File: config.mk
export PLATFORM = asap7
export DESIGN_NAME = jmb_window_ctrl
export DESIGN_NICKNAME = d
export VERILOG_FILES = /design/src/rtl/jmb_pkg.sv /design/src/rtl/jmb_wrap_counter.sv /design/src/rtl/jmb_window_ctrl.sv
export SDC_FILE = /design/constraint.sdc
export NUM_CORES = 1
export LEC_CHECK = 0
export ABC_AREA = 1
export BUFFER_PORTS_ARGS = -buffer_cell BUFx2_ASAP7_75t_R
export CAP_MARGIN = 20
export CORE_UTILIZATION = 50
export CORNER = BC
export DETAILED_ROUTE_END_ITERATION = 8
export HOLD_SLACK_MARGIN = 12.0
export PLACE_DENSITY_LB_ADDON = 0.08
export RECOVER_POWER = 100
export SLEW_MARGIN = 20
export SYNTH_ARGS = -nofsm -noshare
export SYNTH_HDL_FRONTEND = slang
export SYNTH_SLANG_ARGS = --single-unit
File: constraint.sdc
# times in ps, capacitances in fF
create_clock -name clock -period 1000 [get_ports clock]
set_input_delay 300 -clock clock [delete_from_list [all_inputs] [get_ports clock]]
set_output_delay 300 -clock clock [all_outputs]
set_load 3 [all_outputs]
File: src/rtl/jmb_pkg.sv
// Shared definitions for the sliding-window line-buffer sequencer.
// Latency: n/a (types and constant functions only).
// Backpressure: n/a.
package jmb_pkg;

    // Counter width for values 0..value-1. The result is never below 1, so
    // degenerate parameters still give legal vector declarations.
    function automatic int clog2(input int value);
        int result;
        result = 1;
        for (int i = 1; i < 32; i++) begin
            if ((1 << i) < value) begin
                result = i + 1;
            end
        end
        return result;
    endfunction

    typedef enum logic [2:0] {
        ST_IDLE  = 3'd0,
        ST_CLEAR = 3'd1,
        ST_RUN   = 3'd2,
        ST_DRAIN = 3'd3,
        ST_DONE  = 3'd4
    } state_t;

endpackage

File: src/rtl/jmb_wrap_counter.sv
// Modulo-MAX up counter with a combinational wrap pulse for chaining.
// Latency: value updates on the edge after inc; wrap is valid in the same cycle as inc.
// Backpressure: none, counts whenever inc is high.
//   clock, reset : single clock, asynchronous active-high reset
//   clear        : synchronous return to zero, overrides inc
//   inc          : advance by one
//   value        : current count, 0..MAX-1
//   wrap         : inc while value == MAX-1 (the count returns to zero)
module jmb_wrap_counter
    import jmb_pkg::*;
#(
    parameter int MAX = 8,
    parameter int W   = clog2(MAX)
) (
    input  logic         clock,
    input  logic         reset,
    input  logic         clear,
    input  logic         inc,
    output logic [W-1:0] value,
    output logic         wrap
);

    localparam logic [W-1:0] LAST = W'(MAX - 1);

    assign wrap = inc & (value == LAST);

    always_ff @(posedge clock or posedge reset) begin
        if (reset) begin
            value <= '0;
        end else if (clear) begin
            value <= '0;
        end else if (inc) begin
            value <= wrap ? '0 : value + 1'b1;
        end
    end

endmodule

File: src/rtl/jmb_window_ctrl.sv
// Sequencer for the line-buffer chain: counts raster pixels, drives shift/clear, flags full windows.
// Latency: win_valid one cycle after the accept of the window's bottom-right pixel.
// Backpressure: a held window (win_valid & !out_ready) drops in_ready, stalling the pixel source.
//   clock, reset         : single clock, asynchronous active-high reset
//   start                : begin a frame, honoured only when idle
//   in_valid / in_ready  : pixel handshake from the source
//   out_ready            : consumer takes the current window
//   lb_enable            : shift enable to every line buffer (same cycle as accept)
//   lb_reset_n           : synchronous clear to the line buffers, low during CLEAR
//   win_valid/row/col    : registered window, top-left coordinates
//   busy, frame_done     : not idle; one-cycle end-of-frame pulse
module jmb_window_ctrl
    import jmb_pkg::*;
#(
    parameter int SL_WIDTH  = 512,
    parameter int NUM_LINES = 480,
    parameter int KERNEL    = 3
) (
    input  logic                          clock,
    input  logic                          reset,
    input  logic                          start,
    input  logic                          in_valid,
    output logic                          in_ready,
    input  logic                          out_ready,
    output logic                          lb_enable,
    output logic                          lb_reset_n,
    output logic                          win_valid,
    output logic [clog2(NUM_LINES)-1:0]   win_row,
    output logic [clog2(SL_WIDTH)-1:0]    win_col,
    output logic                          busy,
    output logic                          frame_done
);

    localparam int CW = clog2(SL_WIDTH);
    localparam int RW = clog2(NUM_LINES);

    localparam logic [CW-1:0] K_COL = CW'(KERNEL - 1);
    localparam logic [RW-1:0] K_ROW = RW'(KERNEL - 1);

    state_t        state;
    state_t        state_nxt;
    logic          accept;
    logic          clear;
    logic [CW-1:0] col;
    logic [RW-1:0] row;
    logic          col_wrap;
    logic          row_wrap;
    logic          win_hit;

    assign accept    = in_valid & in_ready;
    assign lb_enable = accept;

    jmb_wrap_counter #(
        .MAX (SL_WIDTH),
        .W   (CW)
    ) u_col (
        .clock (clock),
        .reset (reset),
        .clear (clear),
        .inc   (accept),
        .value (col),
        .wrap  (col_wrap)
    );

    // Row advances on column wrap; its own wrap therefore marks the final
    // pixel of the frame.
    jmb_wrap_counter #(
        .MAX (NUM_LINES),
        .W   (RW)
    ) u_row (
        .clock (clock),
        .reset (reset),
        .clear (clear),
        .inc   (col_wrap),
        .value (row),
        .wrap  (row_wrap)
    );

    // Only pixels at or past the fill region complete a window, so the
    // subtractions below never underflow.
    assign win_hit = accept & (row >= K_ROW) & (col >= K_COL);

    always_ff @(posedge clock or posedge reset) begin
        if (reset) begin
            win_valid <= 1'b0;
            win_row   <= '0;
            win_col   <= '0;
        end else if (win_hit) begin
            win_valid <= 1'b1;
            win_row   <= row - K_ROW;
            win_col   <= col - K_COL;
        end else if (out_ready) begin
            win_valid <= 1'b0;
        end
    end

    always_ff @(posedge clock or posedge reset) begin
        if (reset) begin
            state <= ST_IDLE;
        end else begin
            state <= state_nxt;
        end
    end

    always_comb begin
        state_nxt  = state;
        in_ready   = 1'b0;
        lb_reset_n = 1'b1;
        clear      = 1'b0;
        busy       = 1'b1;
        frame_done = 1'b0;
        case (state)
            ST_IDLE: begin
                busy = 1'b0;
                if (start) begin
                    state_nxt = ST_CLEAR;
                end
            end
            ST_CLEAR: begin
                lb_reset_n = 1'b0;
                clear      = 1'b1;
                state_nxt  = ST_RUN;
            end
            ST_RUN: begin
                in_ready = ~win_valid | out_ready;
                if (row_wrap) begin
                    state_nxt = ST_DRAIN;
                end
            end
            ST_DRAIN: begin
                if (~win_valid | out_ready) begin
                    state_nxt = ST_DONE;
                end
            end
            ST_DONE: begin
                frame_done = 1'b1;
                state_nxt  = ST_IDLE;
            end
            default: begin
                state_nxt = ST_IDLE;
            end
        endcase
    end

endmodule

==> results.toml, run 1 <==
[outcome]
outcome = "complete, no violations"

[die]
core_um2 = 274
die_h_um = 18.7
start_util = 0.509
placementRows = 61
ioPinCount = 75
dieArea_um2 = 350
die_w_um = 18.7

[route]
via_per_inst = 6.59
wl_per_cell_um = 1.86
routed_wl_mm = 2.58
drtIter0Drc = 158
ant_nets = 0
via_count = 9155
first_pass_iters = 4
drc = 0

[cts]
ctsResizeCount = 0
clk_pin_slew_ps = 12
clock_path_buffers = 2
cts_hold_buf = 0
cts-root-buf = "BUFx4"
tritoncts = "built"
htreeDepth = 4
post-cts-setup-buffer-count = 0
clock_sinks = 132
cts_inserted_buffers = 17
insertion_delay_ps = 63

[pwr]
finalPower_mw = 1.20
leakagePower_nw = 77.7
peakVddDrop_mv = 5.19
powerDensity_nw_per_um2 = 7760

[synth]
ys_warn_count = 1
syn_inst = 1076
syn_area_per_cell_um2 = 0.130
yosysTopAreaCellShare = 0.359
synth-main-ff-cell = "DFFASRHQNx1"
synth-seq-cells = 132
yosysSeqAreaShare = 0.359
async_flop_share = 1.00
ys_top_cells_by_area = "DFFASRHQNx1 (36%), NOR2x1 (9.3%), OAI21x1 (7.4%)"
syn_area_um2 = 139
yosysTopAreaCell = "DFFASRHQNx1"
synth.distinct_cells = 35

[timing]
max_slew_margin = 0.170
setup_viol = 0
rsz0062_at_grt = "no"
fin_tns_setup_ps = 0
worst_pin_slew_ps = 265
max_freq_mhz = 1320
min_period_ps = 757
fin_crit_sh = 0.757
hold_viol = 0
slew_violations = 0
fin_skew_ps = 4.32

[grt]
grt_pass1_wl_mm = 4.21
grt_pass1_vias = 8313
grt_max_degree = 61
track_usage = 0.0930
grt_overflow = 0

[critical_path]
worst-setup-path-type = "input pin to output pin"
endpoint_kind = "output pin"
path_common_cell = "BUFx2"
start_kind = "input pin"
cpPeakStageDelay_ps = 52
worstPathRequired_ps = 700
cp_num_buf_inv = 3
crit_family = "buffers and inverters"
crit_arrival_ps = 457
path_cells = "BUFx2 -> OR2x2 -> NAND3x1 -> INVx1 -> BUFx2"
slowest_stage = "INVx1"
crit_fanout = 12

[placement]
routabilityCongestion = 0.567
dpl.hpwl_mm = 1.92
io_buffer_count = 74

[finish]
layout_commonest_cell = "INVx1"
n_antenna_cell = 0
mostFrequentLayoutCells = "INVx1 (169), NOR2x1 (151), DFFASRHQNx1 (132), TIEHIx1 (132), NAND2x1 (113)"
post-route-util = 0.565
area.growth.synth_to_final_pct = 11.0
layout.nets = 1260
drive_gt1_frac = 0.197

[min_path]
hold_path.class = "flop to flop"

[flow_run]
maxCapViolations = 0
layout make-up:
class	count	area [um^2]
clock inverter	12	1.55
timing repair buffer	80	5.86
multi-input combinational	718	76.4
fill	1605	119
inverter	174	7.68
clock buffer	20	3.85
sequential	132	50.0
tie	132	5.77
tap	122	3.56
metal layers:
metal | vias to the layer above | routed length, um | global-route usage
M7 | - | 0 | 0
M6 | 0 | 0 | 0
M5 | 0 | 46 | 0.0194
M4 | 48 | 197 | 0.0203
M1 | 3618 | - | -
M2 | 5101 | 1180 | 0.252
M3 | 388 | 1150 | 0.168
power by group:
part           internal, mW  total, mW  switching [mW]
registers             0.261      0.320          0.0599
logic                 0.274      0.672           0.398
clock network         0.115      0.208          0.0935
total                 0.650       1.20           0.552
flip-flops by register name, indices dropped and copies added (netlist names):
name / flops
state: 3
win_valid: 1
u_row.value: 32
win_row: 32
u_col.value: 32
win_col: 32
worst paths after layout:
| check | slack, ps | cells after the start | from | endpoint |
|---|---|---|---|---|
| worst min-delay path | 38 | 1 | win_col[11] | win_col[11] |
| min in group asynchronous | 274 | 2 | reset | win_row[20] |
| max in group asynchronous | 477 | 4 | reset | u_row.value[1] |
| worst min register to register | 38 | 1 | win_col[11] | win_col[11] |
| worst max register to register | 463 | 10 | state[2] | win_col[23] |
| worst max-delay path | 243 | 5 | out_ready | lb_enable |
synthesized netlist by cell type (2+ instances only):
master / instances
NOR3x2: 2
INVx2: 6
NAND3x1: 25
OR3x1: 2
BUFx6f: 4
OR4x1: 14
OAI21x1: 88
BUFx3: 22
OA21x2: 23
NOR2x2: 9
BUFx4f: 2
XNOR2x2: 5
BUFx2: 22
NOR2x1: 148
XOR2x2: 39
OR2x2: 5
NOR3x1: 34
AO21x1: 56
AND3x1: 48
AOI21x1: 35
AOI211x1: 3
AND4x1: 13
NAND3x2: 2
NAND2x2: 8
NAND2x1: 112
DFFASRHQNx1: 132
AND2x2: 43
INVx1: 167
through the flow:
| step | cells | instance area (um^2) | hold WS [ps] | setup WS (ps) |
|---|---|---|---|---|
| 2_1_floorplan | 1207 | 145 | 36.8 | 307 |
| 3_3_place_gp | 1357 | 150 | 37.9 | 261 |
| 6_report | 1390 | 155 | 38.0 | 243 |
| 3_5_place_dp | 1358 | 150 | 38.1 | 260 |
| 5_1_grt | 1390 | 155 | 38.9 | 240 |
| 4_1_cts | 1390 | 156 | 38.4 | 260 |
cell families (layout without fill, tap and decap cells):
| logic type | Yosys count | in the layout | share of synthesized area |
|---|---|---|---|
| AOI/OAI and AO/OA | 206 | 206 | 0.160 |
| xor gates and xnor gates | 44 | 44 | 0.0506 |
| buffers and inverters | 225 | 286 | 0.0886 |
| DFF | 132 | 132 | 0.359 |
| other | 1 | 132 | 0.000314 |
| and+or+nand+nor | 468 | 468 | 0.342 |
Note: power is estimated with default switching activity, not from simulation.
==> run 2, diff against run 1 <==
==> constraint.sdc (replaced) <==
# times in ps, capacitances in fF
create_clock -name clock -period 710 [get_ports clock]
set_input_delay 213 -clock clock [delete_from_list [all_inputs] [get_ports clock]]
set_output_delay 213 -clock clock [all_outputs]
set_load 3 [all_outputs]
==> results.toml, run 2 (synthesis gave the netlist of run 1 again) <==
[route]
drc = 0
top_layer_used = "M5"
routedLengthm2_mm = 1.18
first_pass_iters = 3
ant_nets = 0
drtIter0Drc = 252
via_per_inst = 6.62
wl_m4_um = 185
routed_wl_mm = 2.59
via_count = 9199
wl_per_cell_um = 1.87
dr_wl_m3_mm = 1.18

[cts]
cts-root-buf = "BUFx4"
insertion_delay_ps = 63
clock_sinks = 132
post-cts-setup-buffer-count = 0
tritoncts = "built"
ctsResizeCount = 0
cts_hold_buf = 0
clock_path_buffers = 2
htreeDepth = 4
cts_inserted_buffers = 17
clk_pin_slew_ps = 13

[placement]
dpl.hpwl_mm = 1.91
io_buffer_count = 74
dp.cells = 1358
routabilityCongestion = 0.570

[die]
placementRows = 61
die_w_um = 18.7
die_h_um = 18.7
start_util = 0.509
core_um2 = 274
ioPinCount = 75
dieArea_um2 = 350

[timing]
max_freq_mhz = 1720
fin_tns_setup_ps = 0
fin_crit_sh = 0.820
fin_skew_ps = 4.45
rsz0062_at_grt = "no"
max_slew_margin = 0.181
hold_viol = 0
worst_pin_slew_ps = 262
min_period_ps = 582
slew_violations = 0
setup_viol = 0

[flow_run]
maxCapViolations = 0

[critical_path]
r2r_start = "state[0]"
endpoint_kind = "flop"
crit_arrival_ps = 633
crit_fanout = 39
worst-setup-path-type = "flop to flop"
crit_start = "state[0]"
start_kind = "flop"
path_cells = "INVx1 -> AND3x1 -> INVx1 -> BUFx2 -> NAND2x1 -> INVx1 -> NAND2x1 -> OAI21x1"
slowest_stage = "INVx1"
cpPeakStageDelay_ps = 127
worstPathRequired_ps = 761
path_common_cell = "INVx1"

[finish]
layoutNonFillerInstCount = 1389
mostFrequentLayoutCells = "INVx1 (169), NOR2x1 (151), DFFASRHQNx1 (132), TIEHIx1 (132), NAND2x1 (113)"
n_antenna_cell = 0
drive_gt1_frac = 0.197
layout.nets = 1260
fillers = 1652
area.growth.synth_to_final_pct = 10.8
multi_input_area_um2 = 76.6
layout_commonest_cell = "INVx1"
regArea_um2 = 50.0

[grt]
grt_pass1_vias = 8420
grt_max_degree = 48
track_usage = 0.0945
grt_overflow = 0
grt_pass1_wl_mm = 4.27

[outcome]
outcome = "complete, no violations"

[pwr]
finalPower_mw = 1.69
powerDensity_nw_per_um2 = 10900
leakagePower_nw = 77.7
peakVddDrop_mv = 6.33

[min_path]
hold_path.class = "flop to flop"
worstHoldStart = "win_col[5]"
==> run 2: changes by cell type in the layout (fill, tap and decap cells not counted), sizes merged <==
cell / before / now
CKINVDC: 2 / 0
INV: 184 / 185
==> run 2: where the power goes <==
part	internal [mW]	leakage (nW)	switching [mW]	total, mW
Clock	0.167	4.48	0.123	0.290
Combinational	0.381	58.8	0.565	0.946
Sequential	0.367	14.3	0.0842	0.452
==> run 2: worst max-delay path, delay by kind of cell (launching register included) <==
family | cells | cell delay, ps
AO/OA/AOI/OAI | 1 | 12
buffers and inverters | 4 | 234
flip-flops | 1 | 54
AND/OR/NAND/NOR | 3 | 239
==> run 2: through the flow <==
| stage | worst slack, ps | cell area [um^2] | hold WS (ps) | util |
|---|---|---|---|---|
| after CTS | 145 | 155 | 38.5 | 0.567 |
| after floorplan | 191 | 145 | 36.8 | - |
| final | 128 | 154 | 38.0 | 0.564 |
| after global routing | 103 | 154 | 39.2 | 0.564 |
| after detailed placement | 145 | 150 | 38.2 | 0.549 |
| after global placement | 147 | 150 | 38.0 | 0.548 |
==> run 2: worst paths after layout <==
check | cells past startpoint | slack (ps) | endpoint
min reg2reg | 1 | 38 | win_col[5]
min in group asynchronous | 2 | 214 | win_row[23]
max | 8 | 128 | u_row.value[25]
max reg2reg | 8 | 128 | u_row.value[25]
min | 1 | 38 | win_col[5]
max in group asynchronous | 3 | 348 | win_col[3]
==> run 2: area by class of cell <==
type | instances | area share
clock buffer | 20 | 0.0260
clock inverter | 11 | 0.00595
inverter | 174 | 0.0498
multi-input combinational | 718 | 0.496
sequential | 132 | 0.324
tap | 122 | 0.0230
tie | 132 | 0.0374
timing repair buffer | 80 | 0.0378
==> run 2: layer usage <==
metal / global-route usage / vias to the layer above
M3: 0.176 / 360
M1: - / 3616
M2: 0.250 / 5178
M7: 0 / -
M6: 0 / 0
M4: 0.0232 / 45
M5: 0.0169 / 0
==> run 3, diff against run 2 <==
--- a/config.mk
+++ b/config.mk
@@ -5,7 +5,7 @@
 export SDC_FILE = /design/constraint.sdc
 export NUM_CORES = 1
 export LEC_CHECK = 0
-export ABC_AREA = 1
+export ABC_AREA = 0
 export BUFFER_PORTS_ARGS = -buffer_cell BUFx2_ASAP7_75t_R
 export CAP_MARGIN = 20
 export CORE_UTILIZATION = 50
==> constraint.sdc (replaced) <==
# times in ps, capacitances in fF
create_clock -name clock -period 555 [get_ports clock]
set_input_delay 166.5 -clock clock [delete_from_list [all_inputs] [get_ports clock]]
set_output_delay 166.5 -clock clock [all_outputs]
set_load 3 [all_outputs]
==> results.toml, run 3 <==
[critical_path]
worst_r2r_endpoint = "win_row[22]"
worstPathRequired_ps = 389
crit_arrival_ps = 294
endpoint_kind = "output pin"
cpPeakStageDelay_ps = 33
r2r_start = "u_col.value[1]"
worst-setup-path-type = "input pin to output pin"
cp_num_buf_inv = 4
crit_family = "buffers and inverters"
start_kind = "input pin"
slowest_stage = "OR5x1"
r2r_cells = 7
path_cells = "BUFx2 -> NOR2x1 -> OR5x1 -> BUFx2 -> INVx1 -> BUFx2"
crit_fanout = 14
path_common_cell = "BUFx2"
r2r_setup_slack_ps = 200

[cts]
clock_path_buffers = 2
cts_inserted_buffers = 17
post-cts-setup-buffer-count = 0
ctsResizeCount = 0
clock_sinks = 132
htreeDepth = 4
cts-root-buf = "BUFx4"
tritoncts = "built"
cts_hold_buf = 0
insertion_delay_ps = 62
clk_pin_slew_ps = 12

[timing]
fin_tns_setup_ps = 0
fin_crit_sh = 0.831
max_freq_mhz = 2170
fin_skew_ps = 4.19
layout_setup_ws_ps = 94.1
min_period_ps = 461
worst_pin_slew_ps = 224
hold_viol = 0
slew_violations = 0
setup_viol = 0
max_slew_margin = 0.300
whs_ps = 38.6
rsz0062_at_grt = "no"

[route]
wl_m4_um = 162
routedLengthm2_um = 824
dr_wl_m3_um = 995
drc = 0
via_per_inst = 6.75
drtIter0Drc = 169
first_pass_iters = 4
wl_per_cell_um = 1.84
via_count = 7432
routed_wl_mm = 2.03
ant_nets = 0

[synth]
synth.distinct_cells = 35
syn_inst = 802
syn_area_per_cell_um2 = 0.141
synth.most_common_cell = "DFFASRHQNx1"
synth-main-ff-cell = "DFFASRHQNx1"
syn_area_um2 = 113
synth-seq-cells = 132
synth_commonest_cells = "DFFASRHQNx1 (132), AND2x2 (101), INVx1 (99), AO21x1 (71), AND3x1 (61)"
ys_warn_count = 1
async_flop_share = 1.00
yosysTopAreaCellShare = 0.443
yosysTopAreaCell = "DFFASRHQNx1"
yosysSeqAreaShare = 0.443
ys_top_cells_by_area = "DFFASRHQNx1 (44%), XNOR2x2 (8.1%), AND2x2 (7.8%)"

[grt]
grt_pass1_vias = 6969
track_usage = 0.0881
grt_max_degree = 62
grt_pass1_wl_mm = 3.33
grt_overflow = 0

[outcome]
outcome = "complete, no violations"

[min_path]
holdPathStages = 1
worstHoldStart = "win_col[23]"
hold_end = "win_col[23]"
hold_path.class = "flop to flop"

[placement]
dpl.hpwl_mm = 1.43
pre_cts_ws_ps = 101
placed_cell_area_um2 = 124
io_buffer_count = 74
routabilityCongestion = 0.560

[finish]
area.growth.synth_to_final_pct = 13.5
drive_gt1_frac = 0.336
layout.nets = 983
fillers = 1242
mostFrequentLayoutCells = "DFFASRHQNx1 (132), TIEHIx1 (132), AND2x2 (101), INVx1 (99), BUFx2 (84)"
n_antenna_cell = 0
final_area_um2 = 128

[pwr]
peakVddDrop_mv = 4.09
clkPwrFrac = 0.261
powerDensity_nw_per_um2 = 11000
p_int_mw = 0.916
pwr-share-comb = 0.435
swShare = 0.349
leakagePower_nw = 69.1
seqPwrFrac = 0.304
power.switching_mw = 0.491

[die]
die_w_um = 17.0
core_um2 = 222
ioPinCount = 75
die_h_um = 17.0
placementRows = 55
start_util = 0.509
dieArea_um2 = 290

[flow_run]
maxCapViolations = 0
## run 3: kinds of logic after synthesis
family	count (synthesis)	synth area share
buffers and inverters	157	0.0801
AOI/OAI and AO/OA	121	0.107
DFF	132	0.443
other	1	0.000387
xor gates and xnor gates	80	0.113
and+or+nand+nor	311	0.257
## run 3: through the flow
stage	power (mW)	cells	utilization
after global routing	1.46	1101	0.578
after global placement	1.05	1067	0.556
after floorplan	0.934	933	-
after CTS	1.42	1101	0.581
final	1.41	1101	0.578
after detailed placement	1.05	1069	0.558
## run 3: layout make-up
cell class	instances	area (um^2)	area share
timing repair buffer	84	6.14	0.0478
sequential	132	50.0	0.390
inverter	99	4.33	0.0338
tap	110	3.21	0.0250
clock inverter	11	0.919	0.00716
tie	132	5.77	0.0450
clock buffer	21	4.02	0.0314
multi-input combinational	512	53.9	0.420
## run 3: layer usage
layer	up-vias	share of wire	global-route usage
M1	2861	-	-
M2	4176	0.41	0.212
M3	332	0.49	0.175
M4	63	0.080	0.0266
M5	0	0.024	0.0199
M6	0	0	0
M7	-	0	0
## run 3: power by group through the flow
stage                     clock network, mW  registers (mW)  logic (mW)
after floorplan                           0           0.423       0.511
after global placement                    0           0.434       0.615
after detailed placement                  0           0.434       0.619
after CTS                             0.372           0.428       0.621
after global routing                  0.384           0.432       0.641
final                                 0.367           0.428       0.613
## run 3: worst max path at each step
| stage | from | end | cells after the start |
|---|---|---|---|
| 4_1_cts | out_ready | lb_enable | 6 |
| 2_1_floorplan | reset | state[0] | 1 |
| 3_5_place_dp | out_ready | lb_enable | 6 |
| 5_1_grt | out_ready | lb_enable | 6 |
| 6_report | out_ready | lb_enable | 6 |
| 3_3_place_gp | out_ready | lb_enable | 6 |
